--- config.mk ---
export PLATFORM = ihp-sg13g2
export DESIGN_NAME = ahb_lite_decoder_mux
export DESIGN_NICKNAME = d
export VERILOG_FILES = /design/src/rtl/ahb_lite_decoder_mux.sv
export SDC_FILE = /design/constraint.sdc
export NUM_CORES = 1
export LEC_CHECK = 0
export BUFFER_PORTS_ARGS = -buffer_cell sg13g2_buf_2
export CORE_UTILIZATION = 24
export DETAILED_ROUTE_END_ITERATION = 12
export GPL_ROUTABILITY_DRIVEN = 0
export PLACE_DENSITY = 0.77
export SETUP_SLACK_MARGIN = 0.2
export SYNTH_ARGS = -nofsm -noshare
export SYNTH_HDL_FRONTEND = slang
export SYNTH_SLANG_ARGS = --single-unit
--- constraint.sdc ---
create_clock -name HCLK -period 0.96 [get_ports HCLK]
set_input_delay 0.144 -clock HCLK [delete_from_list [all_inputs] [get_ports HCLK]]
set_output_delay 0.144 -clock HCLK [all_outputs]
set_load 0.02 [all_outputs]
--- src/rtl/ahb_lite_decoder_mux.sv ---
// AHB-Lite 1-master-to-N-slave address decoder and response multiplexer.
// Includes an internal default slave that answers unmapped transfers with a two-cycle ERROR.
module ahb_lite_decoder_mux #(
  parameter int                       ADDR_W   = 32,
  parameter int                       DATA_W   = 32,
  parameter int                       HRESP_W  = 2,
  parameter int                       NUM_S    = 4,
  parameter logic [NUM_S*ADDR_W-1:0]  S_BASE   = '0,
  parameter logic [NUM_S*ADDR_W-1:0]  S_MASK   = '0,
  parameter int                       ERRCNT_W = 16,
  localparam int                      IDX_W    = $clog2(NUM_S + 1)
) (
  input  logic                      HCLK,
  input  logic                      HRESETn,
  input  logic [ADDR_W-1:0]         HADDR,
  input  logic [1:0]                HTRANS,
  output logic [NUM_S-1:0]          s_HSEL,
  input  logic [NUM_S-1:0]          s_HREADYOUT,
  input  logic [NUM_S*HRESP_W-1:0]  s_HRESP,
  input  logic [NUM_S*DATA_W-1:0]   s_HRDATA,
  output logic                      HREADY,
  output logic [HRESP_W-1:0]        HRESP,
  output logic [DATA_W-1:0]         HRDATA,
  output logic [IDX_W-1:0]          dsel_idx,
  output logic [ERRCNT_W-1:0]       err_cnt
);

  localparam logic [IDX_W-1:0]   DEF_IDX    = IDX_W'(NUM_S);
  localparam logic [1:0]         DS_OKAY    = 2'd0;
  localparam logic [1:0]         DS_ERR1    = 2'd1;
  localparam logic [1:0]         DS_ERR2    = 2'd2;
  localparam logic [HRESP_W-1:0] RESP_OKAY  = HRESP_W'(0);
  localparam logic [HRESP_W-1:0] RESP_ERROR = HRESP_W'(1);

  logic [NUM_S-1:0]    hit_s;
  logic [NUM_S-1:0]    hsel_s;
  logic [IDX_W-1:0]    sel_idx_s;
  logic                unmapped_s;
  logic                err_start_s;
  logic                hready_s;
  logic [HRESP_W-1:0]  hresp_s;
  logic [DATA_W-1:0]   hrdata_s;
  logic [IDX_W-1:0]    dsel_q, dsel_d;
  logic [1:0]          ds_state_q, ds_state_d;
  logic [ERRCNT_W-1:0] err_cnt_q, err_cnt_d;

  // A zero mask disables a slave outright, so it can never claim an address.
  always_comb begin
    hit_s = '0;
    for (int i = 0; i < NUM_S; i++) begin
      hit_s[i] = ((HADDR & S_MASK[i*ADDR_W +: ADDR_W]) ==
                  (S_BASE[i*ADDR_W +: ADDR_W] & S_MASK[i*ADDR_W +: ADDR_W])) &&
                 (S_MASK[i*ADDR_W +: ADDR_W] != '0);
    end
  end

  // Scanning from the top down lets the lowest-index hit win on overlap.
  always_comb begin
    sel_idx_s = DEF_IDX;
    for (int i = NUM_S - 1; i >= 0; i--) begin
      sel_idx_s = hit_s[i] ? IDX_W'(i) : sel_idx_s;
    end
    hsel_s = '0;
    for (int i = 0; i < NUM_S; i++) begin
      hsel_s[i] = (sel_idx_s == IDX_W'(i));
    end
    unmapped_s = (sel_idx_s == DEF_IDX);
  end

  always_comb begin
    hready_s = 1'b1;
    hresp_s  = RESP_OKAY;
    hrdata_s = '0;
    if (dsel_q == DEF_IDX) begin
      hready_s = (ds_state_q != DS_ERR1);
      hresp_s  = (ds_state_q == DS_OKAY) ? RESP_OKAY : RESP_ERROR;
    end else begin
      for (int i = 0; i < NUM_S; i++) begin
        hready_s = (dsel_q == IDX_W'(i)) ? s_HREADYOUT[i] : hready_s;
        hresp_s  = (dsel_q == IDX_W'(i)) ? s_HRESP[i*HRESP_W +: HRESP_W] : hresp_s;
        hrdata_s = (dsel_q == IDX_W'(i)) ? s_HRDATA[i*DATA_W +: DATA_W] : hrdata_s;
      end
    end
  end

  // Only NONSEQ/SEQ to an unmapped address starts an ERROR response; IDLE/BUSY get OKAY.
  always_comb begin
    err_start_s = hready_s && unmapped_s && (HTRANS inside {2'b10, 2'b11});
    ds_state_d  = ds_state_q;
    case (ds_state_q)
      DS_OKAY: ds_state_d = err_start_s ? DS_ERR1 : DS_OKAY;
      DS_ERR1: ds_state_d = DS_ERR2;
      DS_ERR2: ds_state_d = err_start_s ? DS_ERR1 : DS_OKAY;
      default: ds_state_d = DS_OKAY;
    endcase
    err_cnt_d = err_cnt_q;
    if ((ds_state_d == DS_ERR1) && (ds_state_q != DS_ERR1) && (err_cnt_q != '1)) begin
      err_cnt_d = err_cnt_q + ERRCNT_W'(1);
    end else begin
      err_cnt_d = err_cnt_q;
    end
    dsel_d = hready_s ? sel_idx_s : dsel_q;
  end

  always_ff @(posedge HCLK or negedge HRESETn) begin
    if (!HRESETn) begin
      dsel_q     <= DEF_IDX;
      ds_state_q <= DS_OKAY;
      err_cnt_q  <= '0;
    end else begin
      dsel_q     <= dsel_d;
      ds_state_q <= ds_state_d;
      err_cnt_q  <= err_cnt_d;
    end
  end

  assign s_HSEL   = hsel_s;
  assign HREADY   = hready_s;
  assign HRESP    = hresp_s;
  assign HRDATA   = hrdata_s;
  assign dsel_idx = dsel_q;
  assign err_cnt  = err_cnt_q;

endmodule

==> results.ini, run 1 <==
[synthesis]
ys_warn_count=1
syn_area_um2=1822
synth_cell_types=25
synth.avg_cell_area_um2=15.31
synth_seq_cells=18
ys_seq_area_frac=0.4841
syn_inst=119

[detailed_routing]
drt-initial-drc-count=38
ant_nets=0
wl_per_cell_um=21.90
first_pass_iters=4
viasPerCell=4.557
num_vias=834
wl_mm=4.008
drc=0

[finish]
diodes=0
drive_above_1_share=0.3825
final_nets=359
syn_to_final_growth_pct=45.02
nFillCells=462
utilization=0.3677
instances_no_fill=183

[worst_setup_path]
critPathKind=flip-flop to flip-flop
regToRegSetupSlack_ns=-0.03
cp.arrival_ns=1.05
cp-start-kind=flip-flop
critPathMaxFanout=4
r2r_end=err_cnt[7]
end_kind=flip-flop
crit_required_ns=1.02
timing.rr.start=err_cnt[2]
reg2reg_depth=7

[place]
placedCellCount=165
hpwlAfterDp_mm=3.057
dpl_worst_slack_ns=-0.04002
portBuffers=20

[die]
die-area_um2=14910
floorplan.initialDensity=0.2535
fp.coreArea_um2=7185
ios=234
die_x_um=122.1
die_h_um=122.1
rows=22
tap-cell-count=0

[hold_path]
hp-class=primary input to asynchronous set/reset pin

[clock_tree]
clockBufferDepth=2
ctsHoldBuffers=0
cts_tree=built
cts_num_sinks=18
root_buffer=buf_4
clkTransAtPathRegs_ns=0.04
cts-buffers-inserted=5
h-tree-depth=2
clkLatencyLatePin_ns=0.18

[global_routing]
overflow=0
antenna_found_initial=0
grt_pass1_wl_mm=5.724
grt_max_degree=9
grtUsageTotal=0.03573
first_global_vias=870

[pwr]
ir_worst_vdd_uv=4756
power_density_nw_per_um2=918.7
p_leak_nw=299.9

[sta]
finalSetupViolCount=7
setup_slack_ns=-0.03156
slew_headroom=0.9253
finClkSkew_ns=0.001688
rsz0062_at_grt=yes
fmax_mhz=1009
hold_viol=0
finalCritPeriodShare=1.033
finalWorstPathRequiredPeriod_ns=0.9916
drv_fanout=0
fin_setup_tns_ns=-0.1059
slew_viol_final=0
worst_pin_slew_ns=0.1872

[run_status]
status=finished with violations
violations=negative setup slack

[run]
maxCapViolCount=0

==> cell usage in the layout (no fill, tap or decap), types with 4 or more instances in the layout <==
master    count
buf_8        12
xnor2_1       5
nand3_1       6
buf_1        21
tielo        39
a21oi_2       5
nor2_1        4
buf_4         8
inv_1         4
and2_1        4
dfrbpq_1      6
buf_2        24
nand4_1       6
dfrbpq_2     12
==> flip-flops by register name, indices dropped and copies added, names as in the netlist <==
signal and flops:
ds_state_q 2, err_cnt 16
==> cells in the mapped netlist <==
master    instances  area [µm²]
mux2_1            3       54.43
nor2_1            5       36.29
nor4_2            1       21.77
and3_1            2       25.40
nand3_1           6       54.43
tielo             1       7.258
mux2_2            1       19.96
tiehi             1       7.258
and4_1            1       14.52
nand3b_1          1       12.70
or3_2             1       14.52
inv_1             3       16.33
and2_1            4       36.29
a21oi_1           5       45.36
nand4_1           6       65.32
o21ai_1           2       18.14
xnor2_1           5       72.58
or2_1             1       9.072
a21o_1            3       38.10
nand2b_1          2       18.14
nand2_1           4       29.03
dfrbpq_1         18       881.8
nor3_2            1       16.33
buf_1            41       297.6
nor2b_1           1       9.072
==> repair_timing <==
action / 4_1_cts / 5_1_grt
pin swaps: 17 / 8
resized for setup: 17 / 20
setup buffers: 4 / 7
endpoints found under the setup margin: 21 / 27
==> how the worst max path moves through the flow <==
stage,startpoint,endpoint,slack [ns],cells past startpoint
3_5_place_dp,err_cnt[10],err_cnt[5],-0.04,5
5_1_grt,err_cnt[2],err_cnt[14],-0.12,5
2_1_floorplan,err_cnt[1],err_cnt[12],-0.07,4
4_1_cts,err_cnt[2],err_cnt[7],-0.04,7
3_3_place_gp,err_cnt[1],err_cnt[12],-0.02,5
6_report,err_cnt[2],err_cnt[7],-0.03,7
==> power breakdown <==
| part | switching (W) | total (W) | internal, W |
|---|---|---|---|
| sequential | 0.0000476 | 0.00129 | 0.00124 |
| combinational | 0.000408 | 0.000778 | 0.000370 |
| clock | 0.000165 | 0.000362 | 0.000197 |
==> critical path, cell delays in order, from the launching register on <==
cell      delay [ns]
dfrbpq_2        0.19
nand4_1         0.13
buf_4           0.12
nor3_2          0.11
buf_2           0.12
buf_2           0.07
nand2_2         0.04
xnor2_1         0.09
==> routing by layer <==
layer,share of wire,up-vias,routed length (µm),GRT usage
Metal5,0,-,0,0
Metal4,0.0052,0,21,0
Metal3,0.47,8,1901,0.06495
Metal2,0.52,365,2085,0.07936
Metal1,-,461,-,-
==> metrics by stage <==
step                instance area (µm²)  hold WS [ns]  power [W]
global route                       2642        0.1827   0.002539
floorplan                          2119        0.2344   0.001639
global placement                   2234        0.2451   0.001854
detailed placement                 2234        0.2558   0.001867
finish                             2642        0.1846   0.002427
CTS                                2448        0.1828   0.002274
==> cell families (layout without fill, tap and decap cells) <==
| group | Yosys count | in the layout | share of synthesized area |
|---|---|---|---|
| other cells | 2 | 40 | 0.007968 |
| xor+xnor | 5 | 5 | 0.03984 |
| compound gates | 10 | 10 | 0.05578 |
| mux | 4 | 4 | 0.04084 |
| simple gates | 36 | 36 | 0.1992 |
| flops | 18 | 18 | 0.4841 |
| buf+inv | 44 | 70 | 0.1723 |
==> cell type report <==
cell class	instances	area, µm²	share of cell area
multi-input cells	55	649.6	0.2459
clock inverters	2	10.89	0.004121
tie cells	40	290.3	0.1099
repair buffers	60	696.7	0.2637
clock buffers	5	72.58	0.02747
inverters	3	18.14	0.006868
flip-flops and latches	18	903.6	0.3420
(Power assumes the default switching activity.)
==> inputs of run 2 (changes only) <==
--- a/config.mk
+++ b/config.mk
@@ -7,4 +7,5 @@
 export LEC_CHECK = 0
+export ABC_AREA = 1
 export BUFFER_PORTS_ARGS = -buffer_cell sg13g2_buf_2
-export CORE_UTILIZATION = 24
+export CORE_UTILIZATION = 26
 export DETAILED_ROUTE_END_ITERATION = 12
--- a/constraint.sdc
+++ b/constraint.sdc
@@ -3,2 +3,2 @@
 set_output_delay 0.144 -clock HCLK [all_outputs]
-set_load 0.02 [all_outputs]
+set_load 0.1 [all_outputs]
==> results.ini, run 2 <==
[die]
floorplan.initialDensity=0.2689  ; was 0.2535
die-area_um2=15460  ; was 14910 µm²
fp.coreArea_um2=7720  ; was 7185 µm²
ios=234  ; unchanged
rows=23  ; was 22
tap-cell-count=0  ; unchanged
die_x_um=124.4  ; was 122.1 µm
die_h_um=124.4  ; was 122.1 µm

[synthesis]
syn_inst=159  ; was 119
synth_ff_type=dfrbpq_1  ; unchanged
synthTopCellsByCount=buf_1 (41), nand2_1 (21), dfrbpq_1 (18), nand3_1 (18), inv_1 (14)  ; was buf_1 (41), dfrbpq_1 (18), nand3_1 (6), nand4_1 (6)
syn_area_um2=2076  ; was 1822 µm²
netlist.area_leader.share=0.4248  ; was 0.4841
synth_seq_cells=18  ; unchanged
ys_seq_area_frac=0.4248  ; was 0.4841
synth.avg_cell_area_um2=13.05  ; was 15.31 µm²
yosys-top-cells-area=dfrbpq_1 (42%), buf_1 (14%), nand3_1 (7.9%)  ; was dfrbpq_1 (48%), buf_1 (16%), xnor2_1 (4.0%)
ys_warn_count=1  ; unchanged
yosys.area.top_type=dfrbpq_1  ; unchanged
synth_cell_types=19  ; was 25
synth_most_common_cell=buf_1  ; unchanged

[sta]
finalSetupViolCount=16  ; was 7
hold_viol=0  ; unchanged
finalWorstPathRequiredPeriod_ns=1.352  ; was 0.9916 ns
rsz0062_at_grt=yes  ; unchanged
slew_viol_final=0  ; unchanged
slew_headroom=0.9403  ; was 0.9253
fin_setup_tns_ns=-5.953  ; was -0.1059 ns
worst_pin_slew_ns=0.1497  ; was 0.1872 ns
drv_fanout=0  ; unchanged
finClkSkew_ns=0.005413  ; was 0.001688 ns
fmax_mhz=739.6  ; was 1009 MHz
finalCritPeriodShare=1.408  ; was 1.033
setup_slack_ns=-0.3920  ; was -0.03156 ns
hold_slack_ns=0.1896  ; was 0.1846 ns

[clock_tree]
h-tree-depth=2  ; unchanged
cts_num_sinks=18  ; unchanged
clkLatencyLatePin_ns=0.19  ; was 0.18 ns
cts-buffers-inserted=5  ; unchanged
clkTransAtPathRegs_ns=0.04  ; about the same
cts_tree=built  ; unchanged
root_buffer=buf_4  ; unchanged
clockBufferDepth=2  ; unchanged

[finish]
multi_input_area_um2=783.8  ; was 649.6 µm²
instances_no_fill=222  ; was 183
layout_common_cells=tielo (39), buf_1 (22), nand2_1 (21)  ; was tielo (39), buf_2 (24), buf_1 (21)
syn_to_final_growth_pct=55.07  ; was 45.02%
drive_above_1_share=0.3153  ; was 0.3825
final_common_cell=tielo  ; unchanged
diodes=0  ; unchanged
seq_area_um2=894.5  ; was 903.6 µm²
nFillCells=492  ; was 462
final_nets=398  ; was 359
largest_register_ff_count=16  ; unchanged

[detailed_routing]
drc=0  ; unchanged
num_vias=976  ; was 834
wl_mm=4.730  ; was 4.008 mm
ant_nets=0  ; unchanged
first_pass_iters=4  ; unchanged
drt-initial-drc-count=22  ; was 38
wl_per_cell_um=21.31  ; was 21.90 µm
viasPerCell=4.396  ; was 4.557

[run_status]
status=finished with violations  ; unchanged
violations=negative setup slack  ; unchanged

[worst_setup_path]
cp-start-kind=flip-flop  ; unchanged
end_kind=flip-flop  ; unchanged
critPathKind=flip-flop to flip-flop  ; unchanged
crit_required_ns=1.03  ; was 1.02 ns
cp.arrival_ns=1.42  ; was 1.05 ns
critPathMaxFanout=5  ; was 4

[pwr]
power_density_nw_per_um2=922.0  ; was 918.7 nW/µm²
ir_worst_vdd_uv=16120  ; was 4756 µV
p_leak_nw=307.6  ; was 299.9 nW

[run]
maxCapViolCount=0  ; unchanged

[place]
hpwlAfterDp_mm=3.534  ; was 3.057 mm
portBuffers=20  ; unchanged
placedCellCount=205  ; was 165
dpl_worst_slack_ns=-0.3827  ; was -0.04002 ns

[global_routing]
grtUsageTotal=0.04120  ; was 0.03573
antenna_found_initial=0  ; unchanged
first_global_vias=1031  ; was 870
overflow=0  ; unchanged
grt_max_degree=9  ; unchanged
grt_pass1_wl_mm=7.012  ; was 5.724 mm

[hold_path]
hp-class=primary input to asynchronous set/reset pin  ; unchanged

## run 2: cell count changes after synthesis, sizes merged, moves of 3 or more
cell   delta
a21o      -3
and2      -4
inv      +11
mux2      -4
nand2    +29
nand3    +12
nand4     -6
nor2b     +4
nor3      +3
## run 2: final cells by class
class | instances | area share
repair buffers | 61 | 0.3377
flip-flops and latches | 18 | 0.2779
multi-input cells | 82 | 0.2435
tie cells | 40 | 0.09019
inverters | 14 | 0.02480
clock buffers | 5 | 0.02255
clock inverters | 2 | 0.003382
## run 2: repair_timing
item	4_1_cts	5_1_grt
setup buffers	6	4
setup endpoints to repair	34	32
hold buffers	0	0
gates resized for setup	55	22
endpoints found under the hold margin	0	0
pin swaps	1	1
## run 2: per-stage QoR
step                  util  power (W)  instance area, µm²
detailed placement  0.3175   0.002176                2451
global route        0.4169   0.003078                3219
floorplan                -   0.002026                2361
global placement    0.3175   0.002163                2451
finish              0.4169   0.002968                3219
CTS                 0.3824   0.002858                2952
## run 2: path summary, 6_finish.rpt
check,start,slack (ns),depth (start not counted),end
setup reg to reg,err_cnt[1],-0.39,11,err_cnt[3]
min in group HCLK,HTRANS[1],0.22,3,ds_state_q[0]
hold reg to reg,ds_state_q[1],0.28,1,ds_state_q[1]
setup / recovery,err_cnt[1],-0.39,11,err_cnt[3]
hold / removal,HRESETn,0.19,1,err_cnt[5]
max in group asynchronous,HRESETn,0.55,2,err_cnt[12]
## run 2: cell families after synthesis
family                    Yosys count  share of synthesized area
buffers and inverters              57                     0.1958
and+or+nand+nor                    68                     0.2955
xor gates and xnor gates            6                    0.04196
other                               2                   0.006993
DFF                                18                     0.4248
AOI/OAI and AO/OA                   8                    0.03497
## run 2: worst max-delay path, stage by stage (launching register included)
cell and delay, ns:
dfrbpq_2 0.19, nand2_2 0.07, nor3_2 0.09, nand3_1 0.12, nor3_2 0.10, nand3_1 0.12, nor3_2 0.10, nand3_1 0.16
nand2_2 0.08, buf_2 0.12, nand2_2 0.05, nand2_1 0.03
## run 2: layer usage
layer | part of all wire | wire (µm) | GRT usage
Metal2 | 0.62 | 2910 | 0.1110
Metal3 | 0.38 | 1787 | 0.06038
Metal4 | 0.0070 | 33 | 0
Metal5 | 0 | 0 | 0
## run 2: report_power, final
group,switching [W],internal (W)
combinational,0.000883,0.000523
clock,0.000178,0.000197
sequential,0.0000382,0.00115
==> inputs of run 3 (changes only) <==
Settings changed: CORE_UTILIZATION 26 to 29, PLACE_DENSITY 0.77 to 0.81.
Clock period 0.96 ns to 1.3 ns, I/O delays scaled along.
==> results.ini, run 3 (synthesis results as in run 2) <==
[clock_tree]
ctsHoldBuffers=0  ; unchanged
root_buffer=buf_4  ; unchanged
cts_num_sinks=18  ; unchanged
clockBufferDepth=2  ; unchanged
clkLatencyLatePin_ns=0.18  ; was 0.19 ns
cts-buffers-inserted=5  ; unchanged
clkTransAtPathRegs_ns=0.04  ; about the same
cts_tree=built  ; unchanged
h-tree-depth=2  ; unchanged

[pwr]
p_leak_nw=287.5  ; was 307.6 nW
power_density_nw_per_um2=743.0  ; was 922.0 nW/µm²
ir_worst_vdd_uv=5919  ; was 16120 µV

[die]
ios=234  ; unchanged
die-area_um2=14300  ; was 15460 µm²
floorplan.initialDensity=0.2971  ; was 0.2689
fp.coreArea_um2=6985  ; was 7720 µm²
tap-cell-count=0  ; unchanged
rows=22  ; was 23
die_h_um=119.6  ; was 124.4 µm
die_x_um=119.6  ; was 124.4 µm

[global_routing]
grtUsageTotal=0.03799  ; was 0.04120
first_global_vias=964  ; was 1031
grt_pass1_wl_mm=5.932  ; was 7.012 mm
grt_max_degree=9  ; unchanged
overflow=0  ; unchanged
antenna_found_initial=0  ; unchanged

[worst_setup_path]
critPathKind=flip-flop to flip-flop  ; unchanged
critPathMaxFanout=8  ; was 5
end_kind=flip-flop  ; unchanged
crit_required_ns=1.37  ; was 1.03 ns
cp.arrival_ns=1.42  ; about the same
cp-start-kind=flip-flop  ; unchanged

[sta]
drv_fanout=0  ; unchanged
worst_pin_slew_ns=0.2235  ; was 0.1497 ns
finalCritPeriodShare=1.038  ; was 1.408
finClkSkew_ns=0.005852  ; was 0.005413 ns
finalSetupViolCount=15  ; was 16
slew_headroom=0.9109  ; was 0.9403
fmax_mhz=740.8  ; was 739.6 MHz
finalWorstPathRequiredPeriod_ns=1.350  ; was 1.352 ns
hold_viol=0  ; unchanged
fin_setup_tns_ns=-0.5685  ; was -5.953 ns
rsz0062_at_grt=yes  ; unchanged
setup_slack_ns=-0.04993  ; was -0.3920 ns
slew_viol_final=0  ; unchanged

[detailed_routing]
viasPerCell=4.368  ; was 4.396
first_pass_iters=4  ; unchanged
num_vias=891  ; was 976
wl_per_cell_um=19.32  ; was 21.31 µm
drc=0  ; unchanged
wl_mm=3.941  ; was 4.730 mm
drt-initial-drc-count=22  ; unchanged
ant_nets=0  ; unchanged

[run_status]
status=finished with violations  ; unchanged
violations=negative setup slack  ; unchanged

[place]
portBuffers=20  ; unchanged
postPlaceCellArea_um2=2388  ; was 2451 µm²
hpwlAfterDp_mm=3.271  ; was 3.534 mm

[finish]
diodes=0  ; unchanged
layout_common_cells=tielo (39), buf_2 (22), nand2_2 (21)  ; was tielo (39), buf_1 (22), nand2_1 (21)
syn_to_final_growth_pct=22.03  ; was 55.07%
final_nets=380  ; was 398
drive_above_1_share=0.2892  ; was 0.3153
largest_register_ff_count=16  ; unchanged
final_common_cell=tielo  ; unchanged
stdcell_area_um2=2533  ; was 3219 µm²
nFillCells=467  ; was 492

[run]
maxCapViolCount=0  ; unchanged

[hold_path]
hp-class=primary input to asynchronous set/reset pin  ; unchanged

-- run 3: cell types whose count changed in the layout (fill, tap and decap cells not counted), moves of 4 or more --
cell and change:
buf_16 -10, buf_2 +10, buf_4 -4, buf_8 -11, nand2_1 -9, nand2_2 +9
-- run 3: routing by layer --
layer	wire (µm)	global-route usage	vias to the layer above	part of all wire
Metal1	-	-	521	-
Metal4	48	0	0	0.012
Metal3	1590	0.05650	7	0.40
Metal2	2302	0.1010	363	0.58
Metal5	0	0	-	0
-- run 3: path summary, 6_finish.rpt --
path / from / end / slack, ns / depth (start not counted)
max: err_cnt[1] / err_cnt[6] / -0.05 / 11
min: HRESETn / err_cnt[7] / 0.21 / 1
max reg2reg: err_cnt[1] / err_cnt[6] / -0.05 / 11
min reg2reg: ds_state_q[1] / ds_state_q[1] / 0.26 / 1
max in group asynchronous: HRESETn / err_cnt[13] / 0.80 / 2
min in group HCLK: HTRANS[1] / err_cnt[15] / 0.26 / 3
-- run 3: where the power goes --
group | internal (W) | switching [W]
registers | 0.000845 | 0.0000230
logic | 0.000141 | 0.000602
clock network | 0.000146 | 0.000125
total | 0.00113 | 0.000750
-- run 3: critical path: stages, from the launching register on --
cell and delay (ns):
dfrbpq_2 0.19, nand2_2 0.06, nor3_2 0.09, nand3_1 0.12, nor3_2 0.11, nand3_1 0.13, nor3_2 0.11, nand3_1 0.15
nand2_2 0.09, buf_8 0.11, nand2_2 0.05, nand2_2 0.03
-- run 3: what timing repair did --
action | in CTS | in global routing
pin swaps | 2 | 4
setup buffers | 1 | 0
endpoints found under the setup margin | 16 | 16
gates resized for setup | 3 | 11
-- run 3: area by class of cell --
| class | count | area (µm²) | share of cell area |
|---|---|---|---|
| clock buffers | 5 | 72.58 | 0.02865 |
| clock inverters | 2 | 10.89 | 0.004298 |
| inverters | 14 | 79.83 | 0.03152 |
| multi-input cells | 82 | 805.6 | 0.3181 |
| flip-flops and latches | 18 | 889.1 | 0.3510 |
| tie cells | 40 | 290.3 | 0.1146 |
| repair buffers | 43 | 384.7 | 0.1519 |
-- run 3: stage by stage --
stage / power, W / hold slack (ns) / std cells / setup slack (ns) / util
final: 0.001882 / 0.2130 / 204 / -0.04993 / 0.3626
after global routing: 0.001959 / 0.2049 / 204 / -0.1545 / 0.3626
after CTS: 0.001880 / 0.2078 / 204 / -0.04047 / 0.3556
after detailed placement: 0.001603 / 0.2537 / 196 / -0.05647 / 0.3418
after global placement: 0.001592 / 0.2484 / 196 / -0.03467 / 0.3418
after floorplan: 0.001496 / 0.2384 / 197 / -0.6227 / -
